File: config.mk
export PLATFORM = ihp-sg13g2
export DESIGN_NAME = pt_frame_gen
export DESIGN_NICKNAME = d
export VERILOG_FILES = /design/src/rtl/pt_pkg.sv /design/src/rtl/pt_alpha_tick.sv /design/src/rtl/pt_frame_gen.sv
export SDC_FILE = /design/constraint.sdc
export NUM_CORES = 1
export LEC_CHECK = 0
export ABC_AREA = 1
export BUFFER_PORTS_ARGS = -buffer_cell sg13g2_buf_1
export CORE_UTILIZATION = 30
export DETAILED_ROUTE_END_ITERATION = 16
export PLACE_DENSITY_LB_ADDON = 0.12
export SYNTH_ARGS = -nofsm -noshare
export SYNTH_HDL_FRONTEND = slang
export SYNTH_SLANG_ARGS = --single-unit
export TNS_END_PERCENT = 1
File: constraint.sdc
create_clock -name clk -period 1.2 [get_ports clk]
set_input_delay 0.12 -clock clk [delete_from_list [all_inputs] [get_ports clk]]
set_output_delay 0.12 -clock clk [all_outputs]
set_load 0.05 [all_outputs]
File: src/rtl/pt_pkg.sv
// Shared definitions for the PT2262-compatible frame encoder.
// Contents: trit encodings, pulse widths in units of alpha, FSM state codes, and a helper
// that gives the output level inside one code bit.
package pt_pkg;

    // Trit encodings; 2'b11 is reserved and treated as F.
    localparam logic [1:0] TRIT_0 = 2'b00;
    localparam logic [1:0] TRIT_1 = 2'b01;
    localparam logic [1:0] TRIT_F = 2'b10;

    // Pulse widths in alpha units.
    localparam int unsigned SHORT_A = 4;
    localparam int unsigned LONG_A  = 12;
    localparam int unsigned HALF_A  = 16;
    localparam int unsigned BIT_A   = 32;
    localparam int unsigned SYNC_A  = 128;

    // FSM state codes.
    typedef logic [1:0] state_t;
    localparam state_t ST_IDLE = 2'd0;
    localparam state_t ST_BIT  = 2'd1;
    localparam state_t ST_SYNC = 2'd2;

    // Output level at alpha position acnt (0..BIT_A-1) inside a code bit carrying trit.
    function automatic logic bit_level(input logic [1:0] trit, input logic [6:0] acnt);
        logic       second_half;
        logic [6:0] pos;
        logic [6:0] width;
        second_half = (acnt >= 7'(HALF_A));
        pos         = second_half ? (acnt - 7'(HALF_A)) : acnt;
        if (trit == TRIT_0) begin
            width = 7'(SHORT_A);
        end else if (trit == TRIT_1) begin
            width = 7'(LONG_A);
        end else begin
            // F and the reserved code: short pulse first, long pulse second.
            width = second_half ? 7'(LONG_A) : 7'(SHORT_A);
        end
        return pos < width;
    endfunction

endpackage

File: src/rtl/pt_alpha_tick.sv
// Alpha prescaler: counts 0..DIV-1 while enabled and strobes tick on the wrap cycle.
// Ports:
//   clk, rst : clock and asynchronous active-high reset
//   clear    : restart the count so the next alpha is a full DIV cycles long
//   en       : count enable
//   tick     : one-cycle strobe marking the last cycle of each alpha
module pt_alpha_tick #(
    parameter int unsigned DIV = 1
) (
    input  logic clk,
    input  logic rst,
    input  logic clear,
    input  logic en,
    output logic tick
);

    localparam int unsigned W = (DIV > 1) ? $clog2(DIV) : 1;

    logic [W-1:0] cnt_q;

    assign tick = en && (cnt_q == W'(DIV - 1));

    always_ff @(posedge clk or posedge rst) begin
        if (rst) begin
            cnt_q <= '0;
        end else if (clear) begin
            cnt_q <= '0;
        end else if (en) begin
            cnt_q <= tick ? '0 : cnt_q + 1'b1;
        end
    end

endmodule

File: src/rtl/pt_frame_gen.sv
// PT2262-compatible frame encoder. Accepts a trit word over valid/ready and sends it as
// NBITS code bits (trit 0 first) followed by a sync bit, REPEAT times or until stop.
// Ports:
//   clk, rst : clock and asynchronous active-high reset
//   code     : 2*NBITS trit word, trit i at code[2i+1:2i]
//   valid    : code is offered; accepted on a rising edge with ready
//   ready    : high in IDLE
//   stop     : finish the current frame, then return to IDLE
//   q        : registered serial output
//   busy     : high while not IDLE
//   done     : one-cycle pulse on the cycle IDLE is re-entered
module pt_frame_gen
    import pt_pkg::*;
#(
    parameter int unsigned NBITS     = 12,
    parameter int unsigned ALPHA_DIV = 1,
    parameter int unsigned REPEAT    = 4
) (
    input  logic               clk,
    input  logic               rst,
    input  logic [2*NBITS-1:0] code,
    input  logic               valid,
    output logic               ready,
    input  logic               stop,
    output logic               q,
    output logic               busy,
    output logic               done
);

    localparam int unsigned TW = (NBITS > 1) ? $clog2(NBITS) : 1;
    localparam int unsigned RW = $clog2(REPEAT) + 1;

    state_t             state_q, state_d;
    logic [6:0]         acnt_q, acnt_d;
    logic [TW-1:0]      tidx_q, tidx_d;
    logic [RW-1:0]      rcnt_q, rcnt_d;
    logic [2*NBITS-1:0] sreg_q, sreg_d;
    logic               stop_seen_q, stop_seen_d;
    logic               q_q, q_d;
    logic               done_q, done_d;
    logic               accept;
    logic               alpha_tick;

    assign ready  = (state_q == ST_IDLE);
    assign busy   = !ready;
    assign accept = valid && ready;
    assign q      = q_q;
    assign done   = done_q;

    pt_alpha_tick #(
        .DIV (ALPHA_DIV)
    ) u_alpha_tick (
        .clk   (clk),
        .rst   (rst),
        .clear (accept),
        .en    (busy),
        .tick  (alpha_tick)
    );

    always_comb begin
        state_d     = state_q;
        acnt_d      = acnt_q;
        tidx_d      = tidx_q;
        rcnt_d      = rcnt_q;
        sreg_d      = sreg_q;
        stop_seen_d = stop_seen_q;
        done_d      = 1'b0;
        q_d         = 1'b0;
        case (state_q)
            ST_IDLE: begin
                stop_seen_d = 1'b0;
                if (accept) begin
                    sreg_d  = code;
                    acnt_d  = '0;
                    tidx_d  = '0;
                    rcnt_d  = '0;
                    state_d = ST_BIT;
                end
            end
            ST_BIT: begin
                stop_seen_d = stop_seen_q || stop;
                // q is registered from the current position, so it trails the counters by
                // one cycle; this gives the one-cycle accept-to-q latency.
                q_d = bit_level(sreg_q[1:0], acnt_q);
                if (alpha_tick) begin
                    if (acnt_q == 7'(BIT_A - 1)) begin
                        acnt_d = '0;
                        // Rotate so the latched word is intact again after NBITS trits.
                        sreg_d = (sreg_q >> 2) | (sreg_q << (2 * NBITS - 2));
                        if (tidx_q == TW'(NBITS - 1)) begin
                            tidx_d  = '0;
                            state_d = ST_SYNC;
                        end else begin
                            tidx_d = tidx_q + 1'b1;
                        end
                    end else begin
                        acnt_d = acnt_q + 1'b1;
                    end
                end
            end
            ST_SYNC: begin
                stop_seen_d = stop_seen_q || stop;
                q_d         = (acnt_q < 7'(SHORT_A));
                if (alpha_tick) begin
                    if (acnt_q == 7'(SYNC_A - 1)) begin
                        acnt_d = '0;
                        // A stop in this final cycle still counts for this frame.
                        if (stop_seen_q || stop || (rcnt_q == RW'(REPEAT - 1))) begin
                            stop_seen_d = 1'b0;
                            done_d      = 1'b1;
                            state_d     = ST_IDLE;
                        end else begin
                            rcnt_d  = rcnt_q + 1'b1;
                            state_d = ST_BIT;
                        end
                    end else begin
                        acnt_d = acnt_q + 1'b1;
                    end
                end
            end
            default: begin
                state_d = ST_IDLE;
            end
        endcase
    end

    always_ff @(posedge clk or posedge rst) begin
        if (rst) begin
            state_q     <= ST_IDLE;
            acnt_q      <= '0;
            tidx_q      <= '0;
            rcnt_q      <= '0;
            sreg_q      <= '0;
            stop_seen_q <= 1'b0;
            q_q         <= 1'b0;
            done_q      <= 1'b0;
        end else begin
            state_q     <= state_d;
            acnt_q      <= acnt_d;
            tidx_q      <= tidx_d;
            rcnt_q      <= rcnt_d;
            sreg_q      <= sreg_d;
            stop_seen_q <= stop_seen_d;
            q_q         <= q_d;
            done_q      <= done_d;
        end
    end

endmodule

# After elaboration in Yosys (flattened, before gate mapping)
# Index checks and enable logic that the tools add are counted.
# totals
ff_bits,44
inputBits,28
output_inout_bits,4
# op_classes
addsub,5
n_lt_le_gt_ge,3
n_eq_ne,14
mux,45
bitwise_logic,2
n_reduce_logical,14
# op_table
operator,count
$mux 24,3
$mux 7,7
$pmux 24 s2,1
$mux 4,7
$or 22x24->24,1
$pmux 7 s3,1
$mux 2,6
$mux 3,4
$mux 1,11
$ne 2x2->1 const B,4
$pmux 4 s2,1
$reduce_and 4->1,2
$add 7x1->7 const B,1
$eq 7x5->1 const B,1
$eq 7x7->1 const B,1
$ge 7x5->1 const B,1
$lt 7x3->1 const B,1
$lt 7x7->1,1
$sub 7x5->7 const B,1
$ne 2x1->1 const B,3
$pmux 2 s3,1
$pmux 3 s2,1
$reduce_and 6->1,1
$reduce_and 5->1,1
16 further kinds,21

# Depth between registers and ports, before layout
# Gate-level depths: netlist of the first run.
# depth
depth_word,7
mapped_depth,11

# Cells and area by module
# A second synthesis of the first run with hierarchy kept.
# unflattened
cells_unflattened,287
hier_area_um2,4334.6
# modules_own_cells
mod,n_inst,cells_per_inst,area_per_inst_um2,seq_area_each_um2
pt_frame_gen,1,282,4243.8,2106.5
pt_alpha_tick,1,5,90.7,49.0

# Least setup slack after synthesis of the first run
# Ideal clock, no wire load.
# synth_path
path_kind,flip-flop to flip-flop
start,register state_q[0]
end,register rcnt_q[0]
setup_time_ns,0.120
arrival_time_ns,1.223
t_required_ns,1.080
setup_slack_ns,-0.143
path_stages_with_launch,9
n_path_buf,0
period_less_slack_ns,1.343
path_cell_list,dfrbpq_1 inv_4 nand2_1 inv_1 a21oi_1 nor2b_1 nand2_1 nand2_1 nand2_1
# synth_via
elab_chain_cells,5
elab_cells_between_ends,12
classes_between,5 x eq/ne; 1 x mux; 6 x reduce/logical
# synth_lines
element,line_no,text
"start, declared",pt_frame_gen.sv:33,"state_t state_q, state_d;"
"start signal, assigned",pt_frame_gen.sv:138,state_q <= state_d;
$logic_not 2->1,pt_frame_gen.sv:44,assign ready = (state_q == ST_IDLE);
$logic_not 1->1,pt_frame_gen.sv:45,assign busy = !ready;
via busy,pt_frame_gen.sv:26,"output logic busy,"
$logic_and 1x1->1,pt_alpha_tick.sv:21,assign tick = en && (cnt_q == W'(DIV - 1));
$ne 2x1->1 (no source line),n/a,
$reduce_and 5->1 (no source line),n/a,
"end signal, assigned",pt_frame_gen.sv:141,rcnt_q <= rcnt_d;
"end, declared",pt_frame_gen.sv:36,"logic [RW-1:0] rcnt_q, rcnt_d;"
# The timed path passes the listed nets, and every way through them passes these cells.
# A chain may end at the register's enable or synchronous reset.

# Worst setup path in the final report of the first run
# layout_path
start,register state_q[0]
end,register sreg_q[3]
# layout_via
elab_chain_cells,5
elab_cells_between_ends,11
classes_between,4 x eq/ne; 1 x mux; 6 x reduce/logical
# layout_lines
element,line_no,text
$logic_not 2->1,"pt_frame_gen.sv:44, pt_frame_gen.sv:69",
$logic_not 1->1,pt_frame_gen.sv:45,
$logic_and 1x1->1,pt_alpha_tick.sv:21,
$ne 2x1->1 (no source line),n/a,
$reduce_and 4->1 (no source line),n/a,
"end signal, assigned",pt_frame_gen.sv:142,sreg_q <= sreg_d;
"end, declared",pt_frame_gen.sv:37,"logic [2*NBITS-1:0] sreg_q, sreg_d;"
# Several ways; a longest one is shown, not always the timed one.

==> flow_metrics.tcl, run 1 <==
set metrics [dict create \
    clkTransAtPathRegs_ns 0.05 \
    antenna_found_initial 0 \
    route.detailed.drc 0 \
    vias 1929 \
    synth_warnings 1 \
    critPathLaunch "state_q[0]" \
    clock_path_buffers 2 \
    required_ns 1.31 \
    overflow 0 \
    worst_clock_skew_ns 0.004976 \
    drt_wl_total_mm 7.213 \
    hp-class "in2reg" \
    die_x_um 152.8 \
    gp_congestion 0.4833 \
    max_freq_mhz 934.9 \
    drtPass1Iterations 4 \
    critPathKind "reg2reg" \
    io_buffers 31 \
    coreArea_mm2 0.01328 \
    rows 30 \
    outcome "finished, final reports clean" \
    peakVddDrop_mv 12.99 \
    antenna_cells 0 \
    dp_hpwl_mm 5.655 \
    grt_usage_pct 4.456 \
    worst_ep_arrival_time_ns 1.17 \
    drv_fanout 0 \
    area_delta_synth_final_pct 11.81 \
    synthesis.area_mm2 0.004162 \
    ys_seq_elements 44 \
    final.min_clock_period_ns 1.070 \
    setup.worst_path.end_class "register" \
    worstSetupEndpoint "sreg_q[3]" \
    ant_nets 0 \
    fillCellCount 909 \
    cts_buffers 9 \
    post_drt_wl_per_cell_um 20.91 \
    reg2reg_slack_ns 0.13 \
    ios 32 \
    vias_per_cell 5.591 \
    synth_top_area_share_pct 51.79 \
    r2r-start "state_q[0]" \
    cts_setup_buffers 0 \
    final_common_cell "buf_1" \
    syn-num-nets 308 \
    initial_utilization_pct 31.34 \
    clock_latency_ns 0.23 \
    finalHoldViolCount 0 \
    synth-seq-area-share_pct 51.79 \
    grt_max_degree 9 \
    clockRootBuffer "buf_4" \
    timing.setup.tns_ns 0 \
    ff2ff_path_depth 9 \
    cts_max_level 3 \
    drtIter0Drc 60 \
    slew_violations 0 \
    grt_pass1_vias 2079 \
    final_nets 371 \
    synthCells 280 \
    syn_avg_cell_area_um2 14.87 \
    synth_largest_area_cell "dfrbpq_1" \
    relSlewSlack_pct 90.12 \
    clock-sinks 44 \
    timing.rr.end "sreg_q[3]" \
    grt_pass1_wl_mm 11.89 \
    die_y_um 152.8 \
    mostFrequentLayoutCells "buf_1 (55), nand2_1 (49), o21ai_1 (46)" \
    p_per_area_mw_per_mm2 1238 \
    rsz0062_at_grt "no" \
    cap_violations 0 \
    whs_ns 0.07539 \
    final_layout_size_suffix_gt1_share_pct 10.14 \
    yosys-top-cells-area "dfrbpq_1 (52%), o21ai_1 (10%), nand2_1 (9.4%)" \
    tap_cells 0 \
    final.period_utilization_pct 89.14 \
    die_area_mm2 0.02334 \
    yosysUniqueCellTypes 22 \
    critical_path.max_fanout 8 \
    critPathLaunchType "register" \
    total_leakage_power_nw 550.3 \
    tightest_slew_ns 0.2476 \
    finalSetupViolations 0 \
    cts_tree "built" \
]
==> cell type report <==
class                   count  area, um2  share of cell area (%)
repair buffers             64      491.7                   10.57
clock buffers               9      130.6                   2.807
multi-input cells         190       1655                   35.56
clock inverters             4      21.77                  0.4678
flip-flops and latches     44       2157                   46.35
inverters                  34      197.8                   4.250
==> logic make-up (layout without fill, tap and decap cells) <==
family / Yosys count / in the layout / synth area share (%)
compound gates: 72 / 72 / 16.04
simple gates: 116 / 116 / 22.58
flops: 44 / 44 / 51.79
xor+xnor: 2 / 2 / 0.6975
buf+inv: 46 / 111 / 8.893
==> synth_stat cells <==
library cell / n
nor2_2: 2
nor2_1: 18
a21o_1: 1
inv_1: 32
dfrbpq_1: 44
nand2_2: 4
o21ai_1: 46
nor2b_1: 4
xnor2_1: 2
or2_1: 1
a22oi_1: 3
nor3_2: 1
nand2b_1: 15
buf_8: 5
inv_4: 2
nand2_1: 54
nor3_1: 5
buf_2: 3
a21oi_2: 1
buf_1: 4
nand3_1: 12
a21oi_1: 21
==> registers in the layout, summed over array words and instances (netlist names) <==
| name | flops |
|---|---|
| q | 1 |
| done | 1 |
| tidx_q | 4 |
| state_q | 2 |
| rcnt_q | 3 |
| u_alpha_tick.cnt_q | 1 |
| sreg_q | 24 |
| stop_seen_q | 1 |
| acnt_q | 7 |
==> worst max-delay path: stages (launching register included) <==
cell	delay [ns]
dfrbpq_2	0.22
inv_4	0.04
nand2_2	0.07
nor2_2	0.11
a21oi_2	0.07
nor2_2	0.07
nand2_2	0.06
buf_4	0.10
buf_1	0.12
o21ai_1	0.10
==> stage by stage <==
| step | power (mW) | cell area (um2) | util [%] | std cells | worst slack (ns) |
|---|---|---|---|---|---|
| after detailed placement | 5.172 | 4482 | 33.74 | 332 | 0.05540 |
| after floorplan | 4.740 | 4168 | - | 280 | 0.1044 |
| after global routing | 6.217 | 4654 | 35.04 | 345 | 0.004283 |
| after global placement | 5.158 | 4482 | 33.74 | 332 | 0.08818 |
| after CTS | 5.788 | 4634 | 34.89 | 345 | 0.04084 |
| final | 5.763 | 4654 | 35.04 | 345 | 0.1304 |
==> what timing repair did <==
item	4_1_cts	5_1_grt
endpoints found under the hold margin	0	0
endpoints found under the setup margin	0	20
hold buffers	0	0
resized for setup	0	7
==> routing by layer <==
| layer | wire length, um | global-route usage [%] | vias to the layer above | part of all wire [%] |
|---|---|---|---|---|
| Metal4 | 27 | 0 | 0 | 0.37 |
| Metal5 | 0 | 0 | - | 0 |
| Metal1 | - | - | 1065 | - |
| Metal2 | 3466 | 9.500 | 854 | 48 |
| Metal3 | 3719 | 8.400 | 10 | 52 |
==> where the power goes <==
group | switching (mW) | internal, mW
clock | 0.340 | 0.286
combinational | 1.28 | 0.803
sequential | 0.222 | 2.83
==> worst min path at each step <==
stage / start / end / slack, ns / cells past startpoint
after floorplan: stop / stop_seen_q / 0.24 / 2
after global placement: acnt_q[1] / acnt_q[1] / 0.28 / 2
after detailed placement: acnt_q[1] / acnt_q[1] / 0.28 / 2
after CTS: stop / stop_seen_q / 0.07 / 3
after global routing: stop / stop_seen_q / 0.06 / 3
final: stop / stop_seen_q / 0.08 / 3
Power figures use the tool's default switching activity.
==> run 2: changes to the inputs <==
--- a/config.mk
+++ b/config.mk
@@ -7,6 +7,7 @@
 export LEC_CHECK = 0
 export ABC_AREA = 1
 export BUFFER_PORTS_ARGS = -buffer_cell sg13g2_buf_1
+export CORE_MARGIN = 22
 export CORE_UTILIZATION = 30
 export DETAILED_ROUTE_END_ITERATION = 16
 export PLACE_DENSITY_LB_ADDON = 0.12
==> run 2 against run 1 <==
Against the previous run: total power grew 0.56%; register-to-register slack worse by 0.04 ns; critical endpoint is now sreg_q[22]; worst setup slack got worse by 0.041 ns; clock-buffer cell count stayed put; combinational power hardly changed; utilization shrank 0.21 points; worst hold slack better by 0.0027 ns; wire length fell by 0.47%; via count fell by 1.6%; global-route usage decreased by 0.51 points; final cell count fell by 0.87%.
==> flow_metrics.tcl, run 2 (synthesis gave the netlist of run 1 again) <==
set metrics [dict create \
    stdcell_area_mm2 0.004645 \
    tap_cells 0 \
    slew_violations 0 \
    hold_depth 3 \
    ios 32 \
    grt_max_degree 9 \
    final_layout_size_suffix_gt1_share_pct 10.23 \
    power_mw 5.795 \
    gp_congestion 0.4935 \
    relSlewSlack_pct 90.65 \
    crit_slowest_cell "dfrbpq_2" \
    area_delta_synth_final_pct 11.60 \
    total_leakage_power_nw 555.9 \
    timing.setup.tns_ns 0 \
    rsz0062_at_grt "no" \
    clkTransAtPathRegs_ns 0.05 \
    final.min_clock_period_ns 1.110 \
    drtIter0Drc 62 \
    outcome "finished, final reports clean" \
    io_buffers 31 \
    largest_reg_flops 24 \
    antenna_cells 0 \
    finalHoldViolCount 0 \
    top_register "sreg_q" \
    drt_wl_total_mm 7.179 \
    vias_per_cell 5.550 \
    overflow 0 \
    rows 30 \
    wl_metal3_mm 3.541 \
    cpPeakStageDelay_ns 0.21 \
    setup_slack_ns 0.08980 \
    die_area_mm2 0.02618 \
    place_inst 329 \
    clock_path_buffers 2 \
    postCtsHoldBufs 0 \
    ant_nets 0 \
    die_y_um 161.8 \
    whs_ns 0.07805 \
    initial_utilization_pct 31.21 \
    timing.critical_path.max_delay_family "simple AND/OR/NAND/NOR gates" \
    cpMostUsedCell "nand2_2" \
    peakVddDrop_mv 10.48 \
    p_per_area_mw_per_mm2 1248 \
    coreArea_mm2 0.01334 \
    critPathKind "reg2reg" \
    cap_violations 0 \
    critical_path.max_fanout 7 \
    reg_top3 "sreg_q: 24 flops, acnt_q: 7 flops, tidx_q: 4 flops" \
    ff2ff_path_depth 9 \
    utilization_pct 34.83 \
    cts_setup_buffers 0 \
    post_drt_wl_per_cell_um 20.99 \
    r2r-start "state_q[0]" \
    hp-start "stop" \
    cp.buffers_inverters 3 \
    worst_ep_arrival_time_ns 1.22 \
    cts_buffers 9 \
    die_x_um 161.8 \
    grt_usage_pct 3.948 \
    stdcell_count 342 \
    vias 1898 \
    setup.worst_path.end_class "register" \
    cts_max_level 3 \
    clockRootBuffer "buf_4" \
    drv_fanout 0 \
    required_ns 1.31 \
    max_freq_mhz 900.7 \
    final_common_cell "nand2_1" \
    grt_pass1_wl_mm 11.55 \
    place_area_mm2 0.004480 \
    finalSetupViolations 0 \
    tightest_slew_ns 0.2345 \
    timing.rr.end "sreg_q[22]" \
    critPathLaunchType "register" \
    wl_metal2_mm 3.607 \
    drtPass1Iterations 4 \
    pre_cts_ws_ns 0.02592 \
    antenna_found_initial 0 \
    hp-class "in2reg" \
    route.detailed.drc 0 \
    final_nets 368 \
    worst_clock_skew_ns 0.005324 \
    mostFrequentLayoutCells "nand2_1 (51), buf_1 (50), o21ai_1 (46)" \
    cts_tree "built" \
    clock_latency_ns 0.24 \
    crit_chain "inv_4, nand2_2, nand2_2, a21oi_2, nor2_2, nand2_2, buf_2, buf_1, o21ai_1" \
    route.metal4.wl_um 23 \
    final.period_utilization_pct 92.52 \
    reg2reg_slack_ns 0.09 \
    hold_end "stop_seen_q" \
    clock-sinks 44 \
    dp_hpwl_mm 5.612 \
    grt_pass1_vias 2018 \
]
==> run 2: cell count changes in the layout (fill, tap and decap cells not counted) <==
cell     delta
buf_4       +3
nand2_1     +2
buf_2       -1
nand2_2     -2
buf_1       -5
==> run 2: how the worst max path moves through the flow <==
stage	end	slack [ns]	cells past startpoint	from
floorplan	acnt_q[0]	0.10	1	rst
global placement	sreg_q[6]	0.06	8	state_q[1]
detailed placement	sreg_q[6]	0.03	7	state_q[0]
CTS	sreg_q[6]	0.008	7	state_q[0]
global route	sreg_q[22]	0.003	8	acnt_q[0]
finish	sreg_q[22]	0.09	9	state_q[0]
==> run 2: final cells by class <==
type                    instances  area, um2
clock buffers                   9      130.6
fillers                       900       8691
clock inverters                 4      21.77
flip-flops and latches         44       2157
inverters                      34      197.8
multi-input cells             190       1647
repair buffers                 61      489.9
==> run 2: routing by layer <==
layer   track usage, %  share of wire, %  vias to the layer above
Metal1               -                 -                     1062
Metal2           8.669                50                      824
Metal3           7.253                49                       10
Metal4               0              0.32                        2
Metal5               0             0.098                        -
==> run 2: repair_timing <==
action / 4_1_cts / 5_1_grt
resized for setup: 0 / 5
setup endpoints to repair: 0 / 17
endpoints found under the hold margin: 0 / 0
==> run 2: worst reg2reg max path: stages (launching register included) <==
cell and delay (ns):
dfrbpq_2 0.21, inv_4 0.04, nand2_2 0.09, nand2_2 0.08, a21oi_2 0.08, nor2_2 0.06, nand2_2 0.08, buf_2 0.12
buf_1 0.11, o21ai_1 0.10
==> run 2: power breakdown <==
part	internal (mW)	switching [mW]
clock network	0.286	0.341
logic	0.824	1.30
registers	2.83	0.215
==> run 3: changes to the inputs <==
--- a/config.mk
+++ b/config.mk
@@ -11,6 +11,8 @@
 export CORE_UTILIZATION = 30
 export DETAILED_ROUTE_END_ITERATION = 16
 export PLACE_DENSITY_LB_ADDON = 0.12
+export RECOVER_POWER = 25
+export SLEW_MARGIN = 20
 export SYNTH_ARGS = -nofsm -noshare
 export SYNTH_HDL_FRONTEND = slang
 export SYNTH_SLANG_ARGS = --single-unit
==> run 3 against run 2 <==
Against the previous run: clock power about the same; worst hold slack barely moved; utilization is essentially flat; register-to-register slack barely moved; total power hardly changed; largest cell class unchanged; combinational power hardly changed; via count decreased by 0.26%; final cell count unchanged; first-iteration DRC count grew 18%.
==> flow_metrics.tcl, run 3 (synthesis gave the netlist of run 1 again) <==
set metrics [dict create \
    outcome "finished, final reports clean" \
    whs_ns 0.07795 \
    required_ns 1.31 \
    timing.rr.end "sreg_q[22]" \
    reg_top3 "sreg_q: 24 flops, acnt_q: 7 flops, tidx_q: 4 flops" \
    drtPass1Iterations 4 \
    critPathLaunchType "register" \
    post_drt_wl_per_cell_um 20.98 \
    die_y_um 161.8 \
    final.period_utilization_pct 92.38 \
    p_per_area_mw_per_mm2 1248 \
    drtIter0Drc 73 \
    grt_max_degree 9 \
    critical_path.max_fanout 7 \
    reg2reg_slack_ns 0.09 \
    cts_max_level 3 \
    utilization_pct 34.82 \
    antenna_found_initial 0 \
    die_x_um 161.8 \
    route.detailed.drc 0 \
    clock_path_buffers 2 \
    tap_cells 0 \
    timing.setup.tns_ns 0 \
    initial_utilization_pct 31.21 \
    coreArea_mm2 0.01334 \
    cap_violations 0 \
    final_nets 368 \
    rsz0062_at_grt "no" \
    finalHoldViolCount 0 \
    grt_pass1_wl_mm 11.55 \
    top_register "sreg_q" \
    clkTransAtPathRegs_ns 0.05 \
    area_delta_synth_final_pct 11.55 \
    clock-sinks 44 \
    r2r-start "state_q[0]" \
    ff2ff_path_depth 9 \
    final.min_clock_period_ns 1.109 \
    total_leakage_power_nw 555.9 \
    finalSetupViolations 0 \
    critPathLaunch "state_q[0]" \
    die_area_mm2 0.02618 \
    io_buffers 31 \
    drv_fanout 0 \
    clock_latency_ns 0.24 \
    tightest_slew_ns 0.2345 \
    largest_reg_flops 24 \
    vias_per_cell 5.535 \
    worst_ep_arrival_time_ns 1.22 \
    worst_clock_skew_ns 0.005360 \
    dp_hpwl_mm 5.612 \
    grt_usage_pct 3.948 \
    drt_wl_total_mm 7.175 \
    mostFrequentLayoutCells "nand2_1 (51), buf_1 (51), o21ai_1 (46)" \
    cts_buffers 9 \
    vias 1893 \
    ant_nets 0 \
    rows 30 \
    peakVddDrop_mv 10.67 \
    final_layout_size_suffix_gt1_share_pct 9.942 \
    ios 32 \
    clockRootBuffer "buf_4" \
    setup.worst_path.end_class "register" \
    worstSetupEndpoint "sreg_q[22]" \
    critPathKind "reg2reg" \
    hp-class "in2reg" \
    gp_congestion 0.4935 \
    max_freq_mhz 902.1 \
    relSlewSlack_pct 90.65 \
    overflow 0 \
    power_mw 5.796 \
    slew_violations 0 \
    antenna_cells 0 \
    grt_pass1_vias 2018 \
    hold_depth 3 \
    cts_tree "built" \
]
[run 3: changes by cell type in the layout (fill, tap and decap cells not counted)]
cell,before,now
buf_1,50,51
buf_2,6,5
[run 3: worst min path at each step]
stage | start | slack (ns) | end
global route | stop | 0.06 | stop_seen_q
finish | stop | 0.08 | stop_seen_q
detailed placement | sreg_q[0] | 0.28 | sreg_q[0]
global placement | sreg_q[0] | 0.28 | sreg_q[0]
floorplan | stop | 0.24 | stop_seen_q
CTS | stop | 0.06 | stop_seen_q
[run 3: final cells by class]
| class | count | area [um2] |
|---|---|---|
| clock buffers | 9 | 130.6 |
| clock inverters | 4 | 21.77 |
| fillers | 901 | 8693 |
| inverters | 34 | 197.8 |
| multi-input cells | 190 | 1647 |
| flip-flops and latches | 44 | 2157 |
| repair buffers | 61 | 488.1 |
[run 3: timing repair]
item                                    4_1_cts  5_1_grt
setup buffers                                 0        0
hold buffers                                  0        0
gates resized for setup                       0        5
endpoints found under the setup margin        0       17
[run 3: stage by stage]
stage,instance area (um2),setup WS [ns],cells
6_report,4643,0.09147,342
4_1_cts,4632,0.008342,342
3_3_place_gp,4480,0.05561,329
5_1_grt,4643,0.002998,342
3_5_place_dp,4480,0.02592,329
2_1_floorplan,4168,0.1044,280
[run 3: worst max-delay path, stage by stage (launching register included)]
cell and delay (ns):
dfrbpq_2 0.21, inv_4 0.04, nand2_2 0.09, nand2_2 0.08, a21oi_2 0.08, nor2_2 0.06, nand2_2 0.08, buf_2 0.12
buf_1 0.11, o21ai_1 0.10
[run 3: per-layer routing]
layer / up-vias / wire length [um] / track usage, %
Metal5: - / 0 / 0
Metal4: 0 / 24 / 0
Metal3: 10 / 3547 / 7.253
Metal2: 821 / 3603 / 8.669
Metal1: 1062 / - / -
[run 3: report_power, final]
| part | internal [mW] | switching [mW] | total [mW] |
|---|---|---|---|
| registers | 2.83 | 0.215 | 3.04 |
| clock network | 0.286 | 0.343 | 0.629 |
| logic | 0.824 | 1.30 | 2.12 |
| total | 3.94 | 1.86 | 5.80 |
